===== config.mk =====
export PLATFORM = asap7
export DESIGN_NAME = df_mac_flat
export DESIGN_NICKNAME = d
export VERILOG_FILES = /design/src/rtl/df_mac_if.sv /design/src/rtl/df_mac.sv /design/src/flat_wrapper.sv
export SDC_FILE = /design/constraint.sdc
export NUM_CORES = 1
export LEC_CHECK = 0
export BUFFER_PORTS_ARGS = -buffer_cell BUFx2_ASAP7_75t_R
export CAP_MARGIN = 5
export CORE_ASPECT_RATIO = 0.5
export CORE_UTILIZATION = 55
export CORNER = TC
export CTS_CLUSTER_SIZE = 30
export DETAILED_ROUTE_END_ITERATION = 8
export GPL_TIMING_DRIVEN = 0
export PLACE_DENSITY = 0.76
export SLEW_MARGIN = 20
export SYNTH_ARGS = -nofsm -noshare
export SYNTH_HDL_FRONTEND = slang
export SYNTH_SLANG_ARGS = --single-unit
export TNS_END_PERCENT = 100

===== constraint.sdc =====
# times in ps, capacitances in fF
create_clock -name clk -period 1420 [get_ports clk]
set_input_delay 0 -clock clk [delete_from_list [all_inputs] [get_ports clk]]
set_output_delay 0 -clock clk [all_outputs]
set_load 10 [all_outputs]

===== src/rtl/df_mac_if.sv =====
// Stream interface between the address counter / RAM side and the df_mac stage.
// The master drives term addresses, RAM data and bias; the slave returns results.
interface df_mac_if #(
    parameter int DATA_W = 8,
    parameter int ADDR_W = 3,
    parameter int ACC_W  = 20
);
    logic [ADDR_W-1:0]        sel;
    logic                     sel_rdy;
    logic signed [DATA_W-1:0] x_data;
    logic signed [DATA_W-1:0] w_data;
    logic signed [ACC_W-1:0]  bias;
    logic signed [ACC_W-1:0]  sum;
    logic                     sum_rdy;
    logic                     ovf;
    logic                     abort;
    logic                     busy;

    modport master (
        output sel, sel_rdy, x_data, w_data, bias,
        input  sum, sum_rdy, ovf, abort, busy
    );

    modport slave (
        input  sel, sel_rdy, x_data, w_data, bias,
        output sum, sum_rdy, ovf, abort, busy
    );
endinterface


===== src/rtl/df_mac.sv =====
// Three-stage multiply-accumulate: address/valid align, product register, then a
// saturating accumulator FSM that emits one bias-added dot product per N-term vector.
module df_mac #(
    parameter int DATA_W = 8,
    parameter int ADDR_W = 3,
    parameter int ACC_W  = 20
) (
    input  logic     clk,
    input  logic     reset,
    df_mac_if.slave  bus
);
    localparam int PROD_W = 2 * DATA_W;
    localparam logic [ADDR_W-1:0] LAST_IDX = '1;
    localparam logic signed [ACC_W-1:0] ACC_MAX = {1'b0, {(ACC_W-1){1'b1}}};
    localparam logic signed [ACC_W-1:0] ACC_MIN = {1'b1, {(ACC_W-1){1'b0}}};

    typedef enum logic {IDLE, ACC} state_e;

    state_e state_q, state_d;

    logic                     v1_q;
    logic [ADDR_W-1:0]        i1_q;
    logic                     v2_q;
    logic [ADDR_W-1:0]        i2_q;
    logic signed [PROD_W-1:0] prod_q;

    logic signed [ACC_W-1:0]  acc_q, acc_d;
    logic                     ovf_acc_q, ovf_acc_d;
    logic [ADDR_W-1:0]        exp_q, exp_d;
    logic signed [ACC_W-1:0]  sum_q, sum_d;
    logic                     ovf_q, ovf_d;
    logic                     sum_rdy_q, sum_rdy_d;
    logic                     abort_q, abort_d;

    logic signed [ACC_W-1:0]  prod_ext;
    logic signed [ACC_W-1:0]  add_a;
    logic signed [ACC_W:0]    add_full;
    logic                     add_ovf;
    logic signed [ACC_W-1:0]  add_sat;

    // S1 lines the address up with the RAM read; S2 holds the product.
    // NOTE: registers are written with non-blocking assignments so every stage
    // samples the previous stage's value from before this clock edge.
    always_ff @(posedge clk) begin
        if (reset) begin
            v1_q   <= 1'b0;
            i1_q   <= '0;
            v2_q   <= 1'b0;
            i2_q   <= '0;
            prod_q <= '0;
        end else begin
            v1_q <= bus.sel_rdy;
            i1_q <= bus.sel;
            v2_q <= v1_q;
            i2_q <= i1_q;
            if (v1_q) begin
                prod_q <= PROD_W'(bus.x_data) * PROD_W'(bus.w_data);
            end
        end
    end

    // One shared adder: bias starts a vector in IDLE, the accumulator continues it.
    assign prod_ext = ACC_W'(prod_q);
    assign add_a    = (state_q == IDLE) ? bus.bias : acc_q;
    assign add_full = {add_a[ACC_W-1], add_a} + {prod_ext[ACC_W-1], prod_ext};
    assign add_ovf  = add_full[ACC_W] ^ add_full[ACC_W-1];
    assign add_sat  = !add_ovf ? add_full[ACC_W-1:0]
                               : (add_full[ACC_W] ? ACC_MIN : ACC_MAX);

    always_ff @(posedge clk) begin
        if (reset) begin
            state_q   <= IDLE;
            acc_q     <= '0;
            ovf_acc_q <= 1'b0;
            exp_q     <= '0;
            sum_q     <= '0;
            ovf_q     <= 1'b0;
            sum_rdy_q <= 1'b0;
            abort_q   <= 1'b0;
        end else begin
            state_q   <= state_d;
            acc_q     <= acc_d;
            ovf_acc_q <= ovf_acc_d;
            exp_q     <= exp_d;
            sum_q     <= sum_d;
            ovf_q     <= ovf_d;
            sum_rdy_q <= sum_rdy_d;
            abort_q   <= abort_d;
        end
    end

    // NOTE: every signal is given a default before the case so no path leaves
    // one unassigned, which would otherwise infer a latch.
    always_comb begin
        state_d   = state_q;
        acc_d     = acc_q;
        ovf_acc_d = ovf_acc_q;
        exp_d     = exp_q;
        sum_d     = sum_q;
        ovf_d     = ovf_q;
        sum_rdy_d = 1'b0;
        abort_d   = 1'b0;

        unique case (state_q)
            IDLE: begin
                // Terms other than index 0 are ignored here: joining mid-vector.
                if (v2_q && (i2_q == '0)) begin
                    acc_d     = add_sat;
                    ovf_acc_d = add_ovf;
                    exp_d     = ADDR_W'(1);
                    state_d   = ACC;
                end
            end
            ACC: begin
                if (v2_q && (i2_q == exp_q)) begin
                    if (i2_q == LAST_IDX) begin
                        sum_d     = add_sat;
                        ovf_d     = ovf_acc_q | add_ovf;
                        sum_rdy_d = 1'b1;
                        state_d   = IDLE;
                    end else begin
                        acc_d     = add_sat;
                        ovf_acc_d = ovf_acc_q | add_ovf;
                        exp_d     = exp_q + 1'b1;
                    end
                end else begin
                    // A gap or out-of-order term kills the vector; that term is dropped too.
                    abort_d = 1'b1;
                    state_d = IDLE;
                end
            end
            default: state_d = IDLE;
        endcase
    end

    assign bus.sum     = sum_q;
    assign bus.sum_rdy = sum_rdy_q;
    assign bus.ovf     = ovf_q;
    assign bus.abort   = abort_q;
    assign bus.busy    = (state_q == ACC);
endmodule

===== src/flat_wrapper.sv =====
// flat-port wrapper written by rule: the top's interface ports become plain ports
module df_mac_flat 
#(
    parameter int DATA_W = 8,
    parameter int ADDR_W = 3,
    parameter int ACC_W  = 20
)
  (clk, reset, bus_sel, bus_sel_rdy, bus_x_data, bus_w_data, bus_bias, bus_sum, bus_sum_rdy, bus_ovf, bus_abort, bus_busy);
  df_mac_if #(.DATA_W(DATA_W), .ADDR_W(ADDR_W), .ACC_W(ACC_W)) bus_i ();
  input  logic clk;
  input  logic reset;
  input wire logic [$bits(bus_i.sel)-1:0] bus_sel;
  input wire logic [$bits(bus_i.sel_rdy)-1:0] bus_sel_rdy;
  input wire logic [$bits(bus_i.x_data)-1:0] bus_x_data;
  input wire logic [$bits(bus_i.w_data)-1:0] bus_w_data;
  input wire logic [$bits(bus_i.bias)-1:0] bus_bias;
  output wire logic [$bits(bus_i.sum)-1:0] bus_sum;
  output wire logic [$bits(bus_i.sum_rdy)-1:0] bus_sum_rdy;
  output wire logic [$bits(bus_i.ovf)-1:0] bus_ovf;
  output wire logic [$bits(bus_i.abort)-1:0] bus_abort;
  output wire logic [$bits(bus_i.busy)-1:0] bus_busy;
  assign bus_i.sel = bus_sel;
  assign bus_i.sel_rdy = bus_sel_rdy;
  assign bus_i.x_data = bus_x_data;
  assign bus_i.w_data = bus_w_data;
  assign bus_i.bias = bus_bias;
  assign bus_sum = bus_i.sum;
  assign bus_sum_rdy = bus_i.sum_rdy;
  assign bus_ovf = bus_i.ovf;
  assign bus_abort = bus_i.abort;
  assign bus_busy = bus_i.busy;
  df_mac #(.DATA_W(DATA_W), .ADDR_W(ADDR_W), .ACC_W(ACC_W)) u_core (.clk(clk), .reset(reset), .bus(bus_i));
endmodule

* Yosys cells after proc, flatten, opt, wreduce, memory -nomap -nowiden
Index checks and enable logic that the tools add are counted.
** Word-level totals
- Bits in registers :: 72
- Input port bits :: 42
** Cells by class
- Add/subtract/negate cells :: 2
- Bitwise gates (word level) :: 4
- Equal/unequal tests :: 5
- Reduce and logical (&&, ||, !) cells :: 7
- Multipliers :: 1
- Mux-type cells :: 21
** Operators with widths (count)
- 2-to-1 mux 20 bit :: 6
- one-hot mux 20 bit (2 select lines) :: 1
- adder 20 x 16 -> 21 bit :: 1
- multiplier 8 x 8 -> 16 bit :: 1
- 2-to-1 mux 3 bit :: 3
- 2-to-1 mux 1 bit :: 8
- inequality test 2 bit, second input constant :: 3
- one-hot mux 3 bit (2 select lines) :: 1
- AND reduction 3 bit :: 2
- one-hot mux 1 bit (2 select lines) :: 2
- adder 3 x 1 -> 3 bit, second input constant :: 1
- == test 3 bit :: 1
- == test 3 bit, second input constant :: 1
- logical NOT 3 bit :: 1
- OR reduction 3 bit :: 1
- logical AND 1 bit :: 2
- NOT 1 bit :: 2
- OR reduction 2 bit :: 1
- OR 1 bit :: 1
- bitwise XOR 1 bit :: 1

* Longest topological paths before layout
Gate-level depths: netlist (run 1).
- Depth after elaboration :: 7
- Gate-level depth with buffers :: 20
- Depth with buffers taken out :: 19

* Least setup slack after synthesis (run 1)
OpenSTA, ideal clock, no wires.
- Path kind :: input-to-reg
- From :: input bus_w_data[0]
- To :: register u_core.prod_q[15]
- Setup time :: 6.4 ps
- Stages on the path :: 19
- Data required time :: 1413.6 ps
- Path slack :: 773.0 ps
- Data arrival time :: 640.6 ps
- Path buffers :: 2
- Path through :: BUFx2 -> BUFx2 -> AND2x2 -> FAx1 -> INVx1 -> FAx1 -> INVx1 -> FAx1 -> INVx1 -> FAx1 -> MAJx2 -> MAJx2 -> MAJx2 -> MAJx2 -> MAJx2 -> MAJx2 -> MAJx2 -> MAJx2 -> AO32x1
** On the way
- Cells in the longest elaborated chain, start to end :: 1
** RTL lines
- start, declared :: RTL line flat_wrapper.sv:15 : input wire logic [$bits(bus_i.w_data)-1:0] bus_w_data;
- multiplier 8 x 8 -> 16 bit :: RTL line df_mac.sv:57 : prod_q <= PROD_W'(bus.x_data) * PROD_W'(bus.w_data);
- end signal, assigned :: RTL line df_mac.sv:57
- end, declared :: RTL line df_mac.sv:25 : logic signed [PROD_W-1:0] prod_q;
No other way between the ends.
A chain may end at the register's enable or synchronous reset.

* Final worst setup path (run 1)
- From :: register u_core.state_q (netlist: u_core.bus.busy)
- To :: register u_core.acc_q[3]
** On the way
- Cells in the longest elaborated chain, start to end :: 7
- Elaborated cells on any way between the ends :: 14
- Classes of those cells :: add/sub: 1; eq/ne: 3; mux: 7; bitwise: 2; reduce/logical: 1
** RTL lines
- start, declared :: RTL line df_mac.sv:19 : state_e state_q, state_d;
- start signal, assigned :: RTL line df_mac.sv:81 : state_q <= state_d;
- 2-to-1 mux 20 bit :: RTL line df_mac.sv:64 : assign add_a = (state_q == IDLE) ? bus.bias : acc_q;
- adder 20 x 16 -> 21 bit :: RTL line df_mac.sv:65 : assign add_full = {add_a[ACC_W-1], add_a} + {prod_ext[ACC_W-1], prod_ext};
- 2-to-1 mux 20 bit / bitwise XOR 1 bit (equally long branches) :: RTL line df_mac.sv:68, df_mac.sv:66
- 2-to-1 mux 20 bit :: RTL line df_mac.sv:67 : assign add_sat = !add_ovf ? add_full[ACC_W-1:0]
- 2-to-1 mux 20 bit :: RTL line df_mac.sv:116 : if (i2_q == LAST_IDX) begin
- 2-to-1 mux 20 bit :: RTL line df_mac.sv:115 : if (v2_q && (i2_q == exp_q)) begin
- one-hot mux 20 bit (2 select lines) :: RTL line df_mac.sv:104 : unique case (state_q)
- end signal, assigned :: RTL line df_mac.sv:73 : acc_q <= '0;
- end signal, assigned :: RTL line df_mac.sv:82 : acc_q <= acc_d;
- end, declared :: RTL line df_mac.sv:27 : logic signed [ACC_W-1:0] acc_q, acc_d;
Parallel ways exist; a longest one is shown, timed or not. The select of a mux whose other input is x is not followed.

==> summary.md, run 1 <==
| Metric | Value |
|---|---|
| Placer Congestion | `0.575` |
| Drt drc | `0` |
| Synthesized area per cell | `0.121 um2` |
| Share of the synthesized area in the top cell type | `20.8%` |
| Slew @ Worst Pin | `140 ps` |
| Max cap viols | `0` |
| Critical path, cell by cell | `BUFx6f -> BUFx12f -> NAND2x1 -> AND2x2 -> XNOR2x2 -> OR5x1 -> AO21x1 -> AO21x1 -> OAI21x1 -> AO21x1 -> AO21x1 -> FAx1 -> BUFx2 -> BUFx2 -> MAJx2 -> NAND2x1 -> OA211x2` |
| Routed Antenna Nets | `0` |
| Final Critical Period | `661 ps` |
| Row count | `35` |
| DRT iter0 DRCs | `170` |
| Dpl ws | `729 ps` |
| Die ar. | `245 um2` |
| Largest stage delay, worst path | `84 ps` |
| Flops & latches, synth | `72` |
| Final clock skew | `4.10 ps` |
| DIE WIDTH | `21.2 um` |
| Kind of critical path | `reg2reg` |
| Slew Viols, Final | `0` |
| Level count of the clock H-tree | `3` |
| Combinational power share | `62.0%` |
| First-pass GRT wire length | `3100 um` |
| CP Max Fanout | `10` |
| Critical path data required time | `1473 ps` |
| Hpwl dp | `1540 um` |
| # hold bufs at CTS | `15` |
| R2r endpoint | `u_core.acc_q[3]` |
| Initial Utilization | `55.9%` |
| Vias in the first global route | `6591` |
| Setup Buffers After CTS | `0` |
| Via count | `7085` |
| CTS tree | `built` |
| Unique masters post-synth | `40` |
| Leading area contributor after synthesis | `DFFHQNx1` |
| Inserted Diodes | `0` |
| Fillers | `986` |
| Synth-to-layout area growth | `9.31%` |
| Fmax | `1510 MHz` |
| Num CTS Buffers | `9` |
| Core area | `181 um2` |
| TNS Setup | `0 ps` |
| Psw | `119 uW` |
| CTS clock-pin slew for the worst setup and hold paths | `25 ps` |
| Top_reg_cell synth | `DFFHQNx1` |
| Final setup margin | `759 ps` |
| Tcrit/Tclk final | `46.6%` |
| Vias per cell | `7.18` |
| Status | `finished clean` |
| Most frequent cell on the critical path | `AO21x1` |
| M4 wire length | `157 um` |
| Sw frac | `38.0%` |
| Clk pwr share | `15.7%` |
| Sinks on Clock Net | `72` |
| M3 wire length | `873 um` |
| Share of layout cells above drive strength 1 | `48.5%` |
| Hold depth | `5` |
| Cell count of the worst reg-to-reg path | `17` |
| Crit end category | `flip-flop` |
| Reg power frac | `22.3%` |
| Leakage | `0.0924 uW` |
| Hold_sp | `bus_sel_rdy` |
| Tot GR Track Use | `9.53%` |
| Final Setup Violations | `0` |
| Synth warn | `1` |
| Net Count, Synth | `921` |
| Die height | `11.6 um` |
| Hold endpoint | `u_core.v1_q` |
| Post-cts resize count | `0` |
| M2 wire length | `820 um` |
| Critical path's slowest cell | `FAx1` |
| Leading cell type by number of instances after synthesis | `INVx1` |
| Input/output buffers | `54` |
| Cells after synthesis | `832` |
| Clock tree buffer depth | `2` |
| Wirelength, routed | `1890 um` |
| Pwr Density | `2850 mW/mm2` |
| Worst hold path type | `in2reg` |
| Pint | `194 uW` |
| Seq/Total Area, Yosys | `20.8%` |
| Nets | `1001` |
| Clk root buf | `BUFx4` |
| Highest metal layer with signal wires | `M5` |
| Startpoint Class | `flip-flop` |
| Worst skew pair latency | `65 ps` |
| Fin. Hold Viols | `0` |
| Ys async rst share | `0%` |
| Cell area after synthesis | `101 um2` |
| Commonest cells post-synth | `126 x INVx1, 81 x AND2x2, 81 x NAND2x1, 72 x DFFHQNx1, 51 x XNOR2x2` |
| R2r setup slk | `759 ps` |
| Worst path arrival time | `714 ps` |
| Grt total ovfl | `0` |
| Reg-to-Reg Start | `u_core.bus.busy` |
| VDD IR max | `992 uV` |
| Largest net degree at the start of global routing | `14` |
| Hold Slack | `2.12 ps` |
| RSZ-0062 raised after global routing | `no` |
| WL/cell | `1.91 um` |
| Drt pass-1 iters | `4` |
| # IOs | `66` |
| Synth area leaders | `DFFHQNx1 21%, FAx1 9.5%, XNOR2x2 8.1%` |
| Slew headroom | `56.3%` |
## worst max-delay path: cells and delay by family, from the launching register on
family,cells,cell delay [ps]
AO/OA/AOI/OAI,6,158
buffers and inverters,4,156
adder cells (fa/ha/maj),2,124
AND/OR/NAND/NOR,4,110
flip-flops,1,56
XOR/XNOR,1,41
## worst max-delay path by stage
stage	from	end	cells past startpoint
2_1_floorplan	bus_w_data[0]	u_core.prod_q[15]	19
3_3_place_gp	bus_w_data[0]	u_core.prod_q[15]	19
3_5_place_dp	bus_w_data[1]	u_core.prod_q[15]	20
4_1_cts	u_core.bus.busy	u_core.acc_q[3]	17
5_1_grt	u_core.bus.busy	u_core.acc_q[3]	17
6_report	u_core.bus.busy	u_core.acc_q[3]	17
## cells by family (layout without fill, tap and decap cells)
family	count (synthesis)	count (layout)	share of synthesized area, %
adder cells (fa/ha/maj)	89	89	15.0
AND/OR/NAND/NOR	264	264	23.5
buffers and inverters	172	257	9.10
flip-flops	72	72	20.8
AO/OA/AOI/OAI	152	152	18.4
XOR/XNOR	83	83	13.3
## cell usage in the layout, fill, tap and decap left out, drive strengths merged
cell type / netlist / routed
AND5: 1 / 1
NOR3: 2 / 2
AO32: 2 / 2
AOI211: 11 / 11
OA31: 8 / 8
OA221: 1 / 1
AO21: 32 / 32
AND4: 9 / 9
OAI22: 1 / 1
XOR2: 27 / 27
OR3: 12 / 12
DFFHQN: 72 / 72
AOI21: 6 / 6
NAND2: 81 / 81
AO221: 3 / 3
NOR2: 21 / 21
CKINVDC: 0 / 1
FA: 47 / 47
MAJ: 42 / 42
BUF: 46 / 128
OR4: 5 / 5
OR2: 23 / 23
AND2: 81 / 81
AND3: 25 / 25
XNOR2: 56 / 56
OA22: 3 / 3
OR5: 2 / 2
AOI22: 1 / 1
OA211: 47 / 47
AO211: 2 / 2
OAI21: 5 / 5
AO22: 1 / 1
OA21: 28 / 28
INV: 126 / 128
NAND3: 2 / 2
AO31: 1 / 1
## registers in the layout, indices dropped and copies added, names as in the netlist, 3 cells and up
signal / flops
u_core.i2_q: 3
u_core.prod_q: 16
u_core.i1_q: 3
u_core.acc_q: 20
u_core.exp_q: 3
u_core.bus.sum: 20
## per-layer routing
metal	up-vias	global-route usage [%]
M7	-	0
M6	0	0
M5	0	1.62
M4	45	1.67
M3	370	18.4
M2	3924	24.5
M1	2746	-
## stage by stage
| step | cells | power [uW] | utilization, % | cell area, um2 |
|---|---|---|---|---|
| global route | 987 | 325 | 61.1 | 110 |
| detailed placement | 956 | 267 | 59.2 | 107 |
| global placement | 956 | 265 | 59.2 | 107 |
| floorplan | 832 | 251 | - | 101 |
| CTS | 987 | 315 | 61.1 | 110 |
| finish | 987 | 314 | 61.1 | 110 |
## power by group through the flow
stage | clock [uW] | combinational (uW) | sequential (uW)
after floorplan | 0 | 180 | 71.7
after global placement | 0 | 193 | 72.4
after detailed placement | 0 | 194 | 72.4
after CTS | 49.4 | 195 | 69.9
after global routing | 51.2 | 204 | 70.2
final | 49.2 | 195 | 69.9
## final cells by class
cell class | count | area (um2) | share of cell area [%]
clock inverters | 3 | 0.525 | 0.476
clock buffers | 13 | 1.79 | 1.63
well taps | 70 | 2.04 | 1.85
repair buffers | 69 | 5.03 | 4.56
multi-input cells | 588 | 70.7 | 64.1
flip-flops and latches | 72 | 21.0 | 19.0
plain buffers | 46 | 3.67 | 3.33
inverters | 126 | 5.51 | 5.00
No activity file was read; power rests on OpenSTA's default activity.
==> inputs of run 2 (changes only) <==
==> constraint.sdc (replaced) <==
# times in ps, capacitances in fF
create_clock -name clk -period 677 [get_ports clk]
set_input_delay 0 -clock clk [delete_from_list [all_inputs] [get_ports clk]]
set_output_delay 0 -clock clk [all_outputs]
set_load 10 [all_outputs]
==> run 2 against run 1 <==
Effect of this change:
- clock power up 110%
- wire length is 0.16% lower
- final cell count up 0.20%
- cell area grew 0.16%
- power up 110%
- non-clock buffer count up 2
- critical path type unchanged
- clock skew increased by 0.18 ps
- critical endpoint is now u_core.acc_q[15]
- setup slack got worse by 720 ps
- global-route usage unchanged
- critical path depth is 1 higher
- flip-flop and latch count did not move
==> summary.md, run 2 (synthesis results as in run 1) <==
| Metric | Value |
|---|---|
| WL/cell | `1.91 um` |
| Share of layout cells above drive strength 1 | `48.6%` |
| Die height | `11.6 um` |
| Slew @ Worst Pin | `140 ps` |
| Via count | `7073` |
| Clock tree buffer depth | `2` |
| Die ar. | `245 um2` |
| Slew headroom | `56.3%` |
| Num CTS Buffers | `9` |
| TNS Setup | `0 ps` |
| Routed Antenna Nets | `0` |
| Hold_sp | `bus_sel_rdy` |
| Most common cell after layout, fill and taps aside | `INVx1` |
| Wirelength, routed | `1890 um` |
| Pwr Density | `5980 mW/mm2` |
| Hpwl dp | `1540 um` |
| Vias per cell | `7.15` |
| Placer Congestion | `0.575` |
| Worst hold path type | `in2reg` |
| Fin. Hold Viols | `0` |
| Leakage | `0.0926 uW` |
| Input/output buffers | `54` |
| Crit end category | `flip-flop` |
| Worst skew pair latency | `65 ps` |
| Sinks on Clock Net | `72` |
| Status | `finished clean` |
| Synth-to-layout area growth | `9.48%` |
| Commonest non-fill, non-tap cells in the layout | `126 x INVx1, 111 x BUFx2, 81 x AND2x2, 81 x NAND2x1, 72 x DFFHQNx1` |
| Drt drc | `0` |
| First-pass GRT wire length | `3100 um` |
| VDD IR max | `2080 uV` |
| Critical path data required time | `737 ps` |
| CTS tree | `built` |
| Fillers | `983` |
| Clk root buf | `BUFx4` |
| Kind of critical path | `reg2reg` |
| Startpoint Class | `flip-flop` |
| # IOs | `66` |
| Vias in the first global route | `6591` |
| Nets | `1003` |
| Final Critical Period | `643 ps` |
| Final clock skew | `4.28 ps` |
| Fmax | `1560 MHz` |
| Largest net degree at the start of global routing | `14` |
| Tot GR Track Use | `9.53%` |
| Tcrit/Tclk final | `94.9%` |
| Post-cts resize count | `0` |
| Reg-to-Reg Start | `u_core.bus.busy` |
| Dpl cells | `956` |
| Row count | `35` |
| Total power | `661 uW` |
| DIE WIDTH | `21.2 um` |
| Final Setup Violations | `0` |
| Worst path arrival time | `703 ps` |
| Grt total ovfl | `0` |
| CTS clock-pin slew for the worst setup and hold paths | `25 ps` |
| Slew Viols, Final | `0` |
| Core area | `181 um2` |
| Drt pass-1 iters | `4` |
| Inserted Diodes | `0` |
| Level count of the clock H-tree | `3` |
| R2r setup slk | `34 ps` |
| DRT iter0 DRCs | `142` |
| Setup crit start | `u_core.bus.busy` |
| Max cap viols | `0` |
| CP Max Fanout | `10` |
| Initial Utilization | `55.9%` |
| Finished Layout Cells | `989` |
| RSZ-0062 raised after global routing | `no` |
==> run 2: changes by cell type in the layout (fill, tap and decap cells not counted) <==
cell   change
BUFx3      +2
==> run 2: worst paths after layout <==
path / endpoint / cells after the start
min reg2reg: u_core.i2_q[1] / 1
min: u_core.v1_q / 5
max reg2reg: u_core.acc_q[15] / 18
max: u_core.acc_q[15] / 18
==> run 2: timing repair <==
action / 4_1_cts / 5_1_grt
setup buffers: 0 / 2
hold buffers: 15 / 0
endpoints found under the setup margin: 0 / 5
endpoints found under the hold margin: 11 / 0
==> run 2: cell type report <==
cell class	count	area, um2	share of cell area [%]
well taps	70	2.04	1.85
multi-input cells	588	70.7	64.0
plain buffers	46	3.67	3.33
repair buffers	71	5.21	4.71
clock inverters	3	0.525	0.475
clock buffers	13	1.79	1.62
flip-flops and latches	72	21.0	19.0
inverters	126	5.51	4.99
==> run 2: layer usage <==
layer	up-vias	share of wire, %	track usage, %	wire, um
M7	-	0	0	0
M2	3904	43	24.5	808
M6	0	0	0	0
M1	2750	-	-	-
M3	372	46	18.4	875
M4	47	8.6	1.67	163
M5	0	2.0	1.62	37
==> run 2: where the power goes <==
group | leakage (uW) | switching [uW] | internal [uW]
Sequential | 0.0160 | 9.18 | 137
Combinational | 0.0739 | 191 | 220
Clock | 0.00277 | 50.1 | 53.0
==> run 2: metrics by stage <==
step	setup WS (ps)	utilization, %	instance area, um2	hold slack [ps]
floorplan	30.0	-	101	-0.393
detailed placement	-13.8	59.2	107	22.9
global placement	-11.7	59.2	107	22.7
CTS	19.5	61.1	110	1.45
global route	11.5	61.2	110	1.17
finish	34.3	61.2	110	2.33
==> run 2: critical path: stages, from the launching register on <==
cell and delay [ps]:
DFFHQNx1 56, BUFx6f 26, BUFx12f 21, NAND2x1 17
AND2x2 28, XNOR2x2 41, OR5x1 52, AO21x1 33
AO21x1 31, OAI21x1 20, AO21x1 22, AO21x1 25
FAx1 54, BUFx3 27, BUFx2 40, BUFx2 51
AOI211x1 23, OR3x1 33, OA211x2 32
==> inputs of run 3 (changes only) <==
--- a/config.mk
+++ b/config.mk
@@ -5,7 +5,7 @@
 export SDC_FILE = /design/constraint.sdc
 export NUM_CORES = 1
 export LEC_CHECK = 0
-export BUFFER_PORTS_ARGS = -buffer_cell BUFx2_ASAP7_75t_R
+export BUFFER_PORTS_ARGS = -buffer_cell BUFx3_ASAP7_75t_R
 export CAP_MARGIN = 5
 export CORE_ASPECT_RATIO = 0.5
 export CORE_UTILIZATION = 55
==> run 3 against run 2 <==
Effect of this change:
- utilization up 0.29 points
- cell area up 0.48%
- sequential power about the same
- power down 0.47%
- wire length up 3.0%
- clock-buffer cell count down 1
- clock skew down 0.088 ps
- die area unchanged
- sequential share of layout area down 0.090 points
- critical path type unchanged
==> summary.md, run 3 (synthesis results as in run 1) <==
| Metric | Value |
|---|---|
| R2r setup slk | `27 ps` |
| Final Critical Period | `650 ps` |
| Initial Utilization | `55.9%` |
| Level count of the clock H-tree | `3` |
| Status | `finished clean` |
| Largest net degree at the start of global routing | `14` |
| Inserted Diodes | `0` |
| Kind of critical path | `reg2reg` |
| Share of layout cells above drive strength 1 | `48.7%` |
| Hold Slack | `2.36 ps` |
| Die ar. | `245 um2` |
| Wirelength, routed | `1940 um` |
| FF+latch area | `21.0 um2` |
| M3 wire length | `908 um` |
| Hpwl dp | `1560 um` |
| Area of the multi-input gates | `70.7 um2` |
| Startpoint Class | `flip-flop` |
| Clk root buf | `BUFx4` |
| Slew headroom | `55.3%` |
| Crit end category | `flip-flop` |
| Via count | `7273` |
| CTS clock-pin slew for the worst setup and hold paths | `27 ps` |
| Num CTS Buffers | `9` |
| RSZ-0062 raised after global routing | `no` |
| Die height | `11.6 um` |
| Final clock skew | `4.19 ps` |
| VDD IR max | `1710 uV` |
| Leakage | `0.0951 uW` |
| Routed Antenna Nets | `0` |
| Pwr Density | `5920 mW/mm2` |
| Setup crit start | `u_core.bus.busy` |
| Fin. Hold Viols | `0` |
| Worst path arrival time | `709 ps` |
| First-pass GRT wire length | `3160 um` |
| M4 wire length | `150 um` |
| Final Setup Violations | `0` |
| Row count | `35` |
| Fmax | `1540 MHz` |
| Input/output buffers | `54` |
| Grt total ovfl | `0` |
| Critical path data required time | `736 ps` |
| Worst skew pair latency | `64 ps` |
| WL/cell | `1.96 um` |
| Placer Congestion | `0.566` |
| Most common cell after layout, fill and taps aside | `INVx1` |
| CP Max Fanout | `10` |
| CTS tree | `built` |
| Drt drc | `0` |
| DIE WIDTH | `21.2 um` |
| Slew @ Worst Pin | `143 ps` |
| Reg-to-Reg Start | `u_core.bus.busy` |
| Vias per cell | `7.35` |
| Worst hold path type | `in2reg` |
| Vias in the first global route | `6665` |
| Slew Viols, Final | `0` |
| Sinks on Clock Net | `72` |
| Cell count of the worst reg-to-reg path | `18` |
| R2r endpoint | `u_core.acc_q[15]` |
| Tcrit/Tclk final | `96.0%` |
| DRT iter0 DRCs | `171` |
| Synth-to-layout area growth | `10.0%` |
| Clock tree buffer depth | `2` |
| Drt pass-1 iters | `4` |
| Nets | `1004` |
| Post-cts resize count | `0` |
| TNS Setup | `0 ps` |
| M2 wire length | `838 um` |
| Core area | `181 um2` |
| Commonest non-fill, non-tap cells in the layout | `126 x INVx1, 81 x AND2x2, 81 x NAND2x1` |
| Highest metal layer with signal wires | `M5` |
| # IOs | `66` |
| Tot GR Track Use | `9.72%` |
| Fillers | `1013` |
| Max cap viols | `0` |
| Critical path endpoint | `u_core.acc_q[15]` |
==> run 3: cell count changes in the layout (fill, tap and decap cells not counted) <==
cell / before / now
BUFx2: 111 / 58
INVx6: 0 / 1
INVx3: 0 / 1
CKINVDCx5p33: 1 / 0
BUFx3: 3 / 57
BUFx10: 1 / 0
==> run 3: stage by stage <==
| step | std cells | util, % | setup WS (ps) | power [uW] | instance area [um2] |
|---|---|---|---|---|---|
| global route | 990 | 61.4 | 10.2 | 681 | 111 |
| floorplan | 832 | - | 30.0 | 527 | 101 |
| detailed placement | 956 | 59.6 | -17.4 | 561 | 108 |
| finish | 990 | 61.4 | 26.8 | 658 | 111 |
| global placement | 956 | 59.6 | -11.2 | 557 | 108 |
| CTS | 987 | 61.3 | 13.4 | 655 | 111 |
==> run 3: worst min path at each step <==
| stage | slack (ps) | from | depth (start not counted) | endpoint |
|---|---|---|---|---|
| 3_3_place_gp | 21 | bus_sel_rdy | 2 | u_core.v1_q |
| 5_1_grt | 0.7 | bus_sel[2] | 5 | u_core.i1_q[2] |
| 4_1_cts | 0.3 | bus_sel_rdy | 5 | u_core.v1_q |
| 2_1_floorplan | -0.4 | reset | 1 | u_core.v2_q |
| 3_5_place_dp | 22 | bus_sel_rdy | 2 | u_core.v1_q |
| 6_report | 2 | bus_w_data[0] | 4 | u_core.prod_q[0] |
==> run 3: per-layer routing <==
layer  global-route usage (%)  vias up
M7                          0        -
M6                          0        0
M5                       1.74        0
M4                       1.63       50
M3                       18.9      391
M2                       24.9     4079
M1                          -     2753
==> run 3: cell type report <==
class	count	area share, %
plain buffers	46	3.31
multi-input cells	588	63.7
inverters	126	4.97
clock buffers	12	1.43
well taps	70	1.84
flip-flops and latches	72	18.9
repair buffers	72	5.46
clock inverters	4	0.355
==> run 3: power breakdown <==
part | switching (uW) | internal (uW) | total [uW]
sequential | 9.21 | 137 | 147
combinational | 192 | 221 | 413
clock | 50.2 | 47.4 | 97.7
total | 252 | 406 | 658
==> run 3: timing repair <==
action / 4_1_cts / 5_1_grt
hold buffers: 15 / 1
setup buffers: 0 / 2
endpoints found under the hold margin: 12 / 1
setup endpoints to repair: 0 / 6
==> run 3: worst max-delay path, cell delays in order (launching register included) <==
cell	delay, ps
DFFHQNx1	57
BUFx6f	26
BUFx12f	22
NAND2x1	17
AND2x2	28
XNOR2x2	41
OR5x1	52
AO21x1	32
AO21x1	31
OAI21x1	20
AO21x1	22
AO21x1	25
FAx1	55
BUFx3	28
BUFx2	40
BUFx2	51
AOI211x1	24
OR3x1	34
OA211x2	32
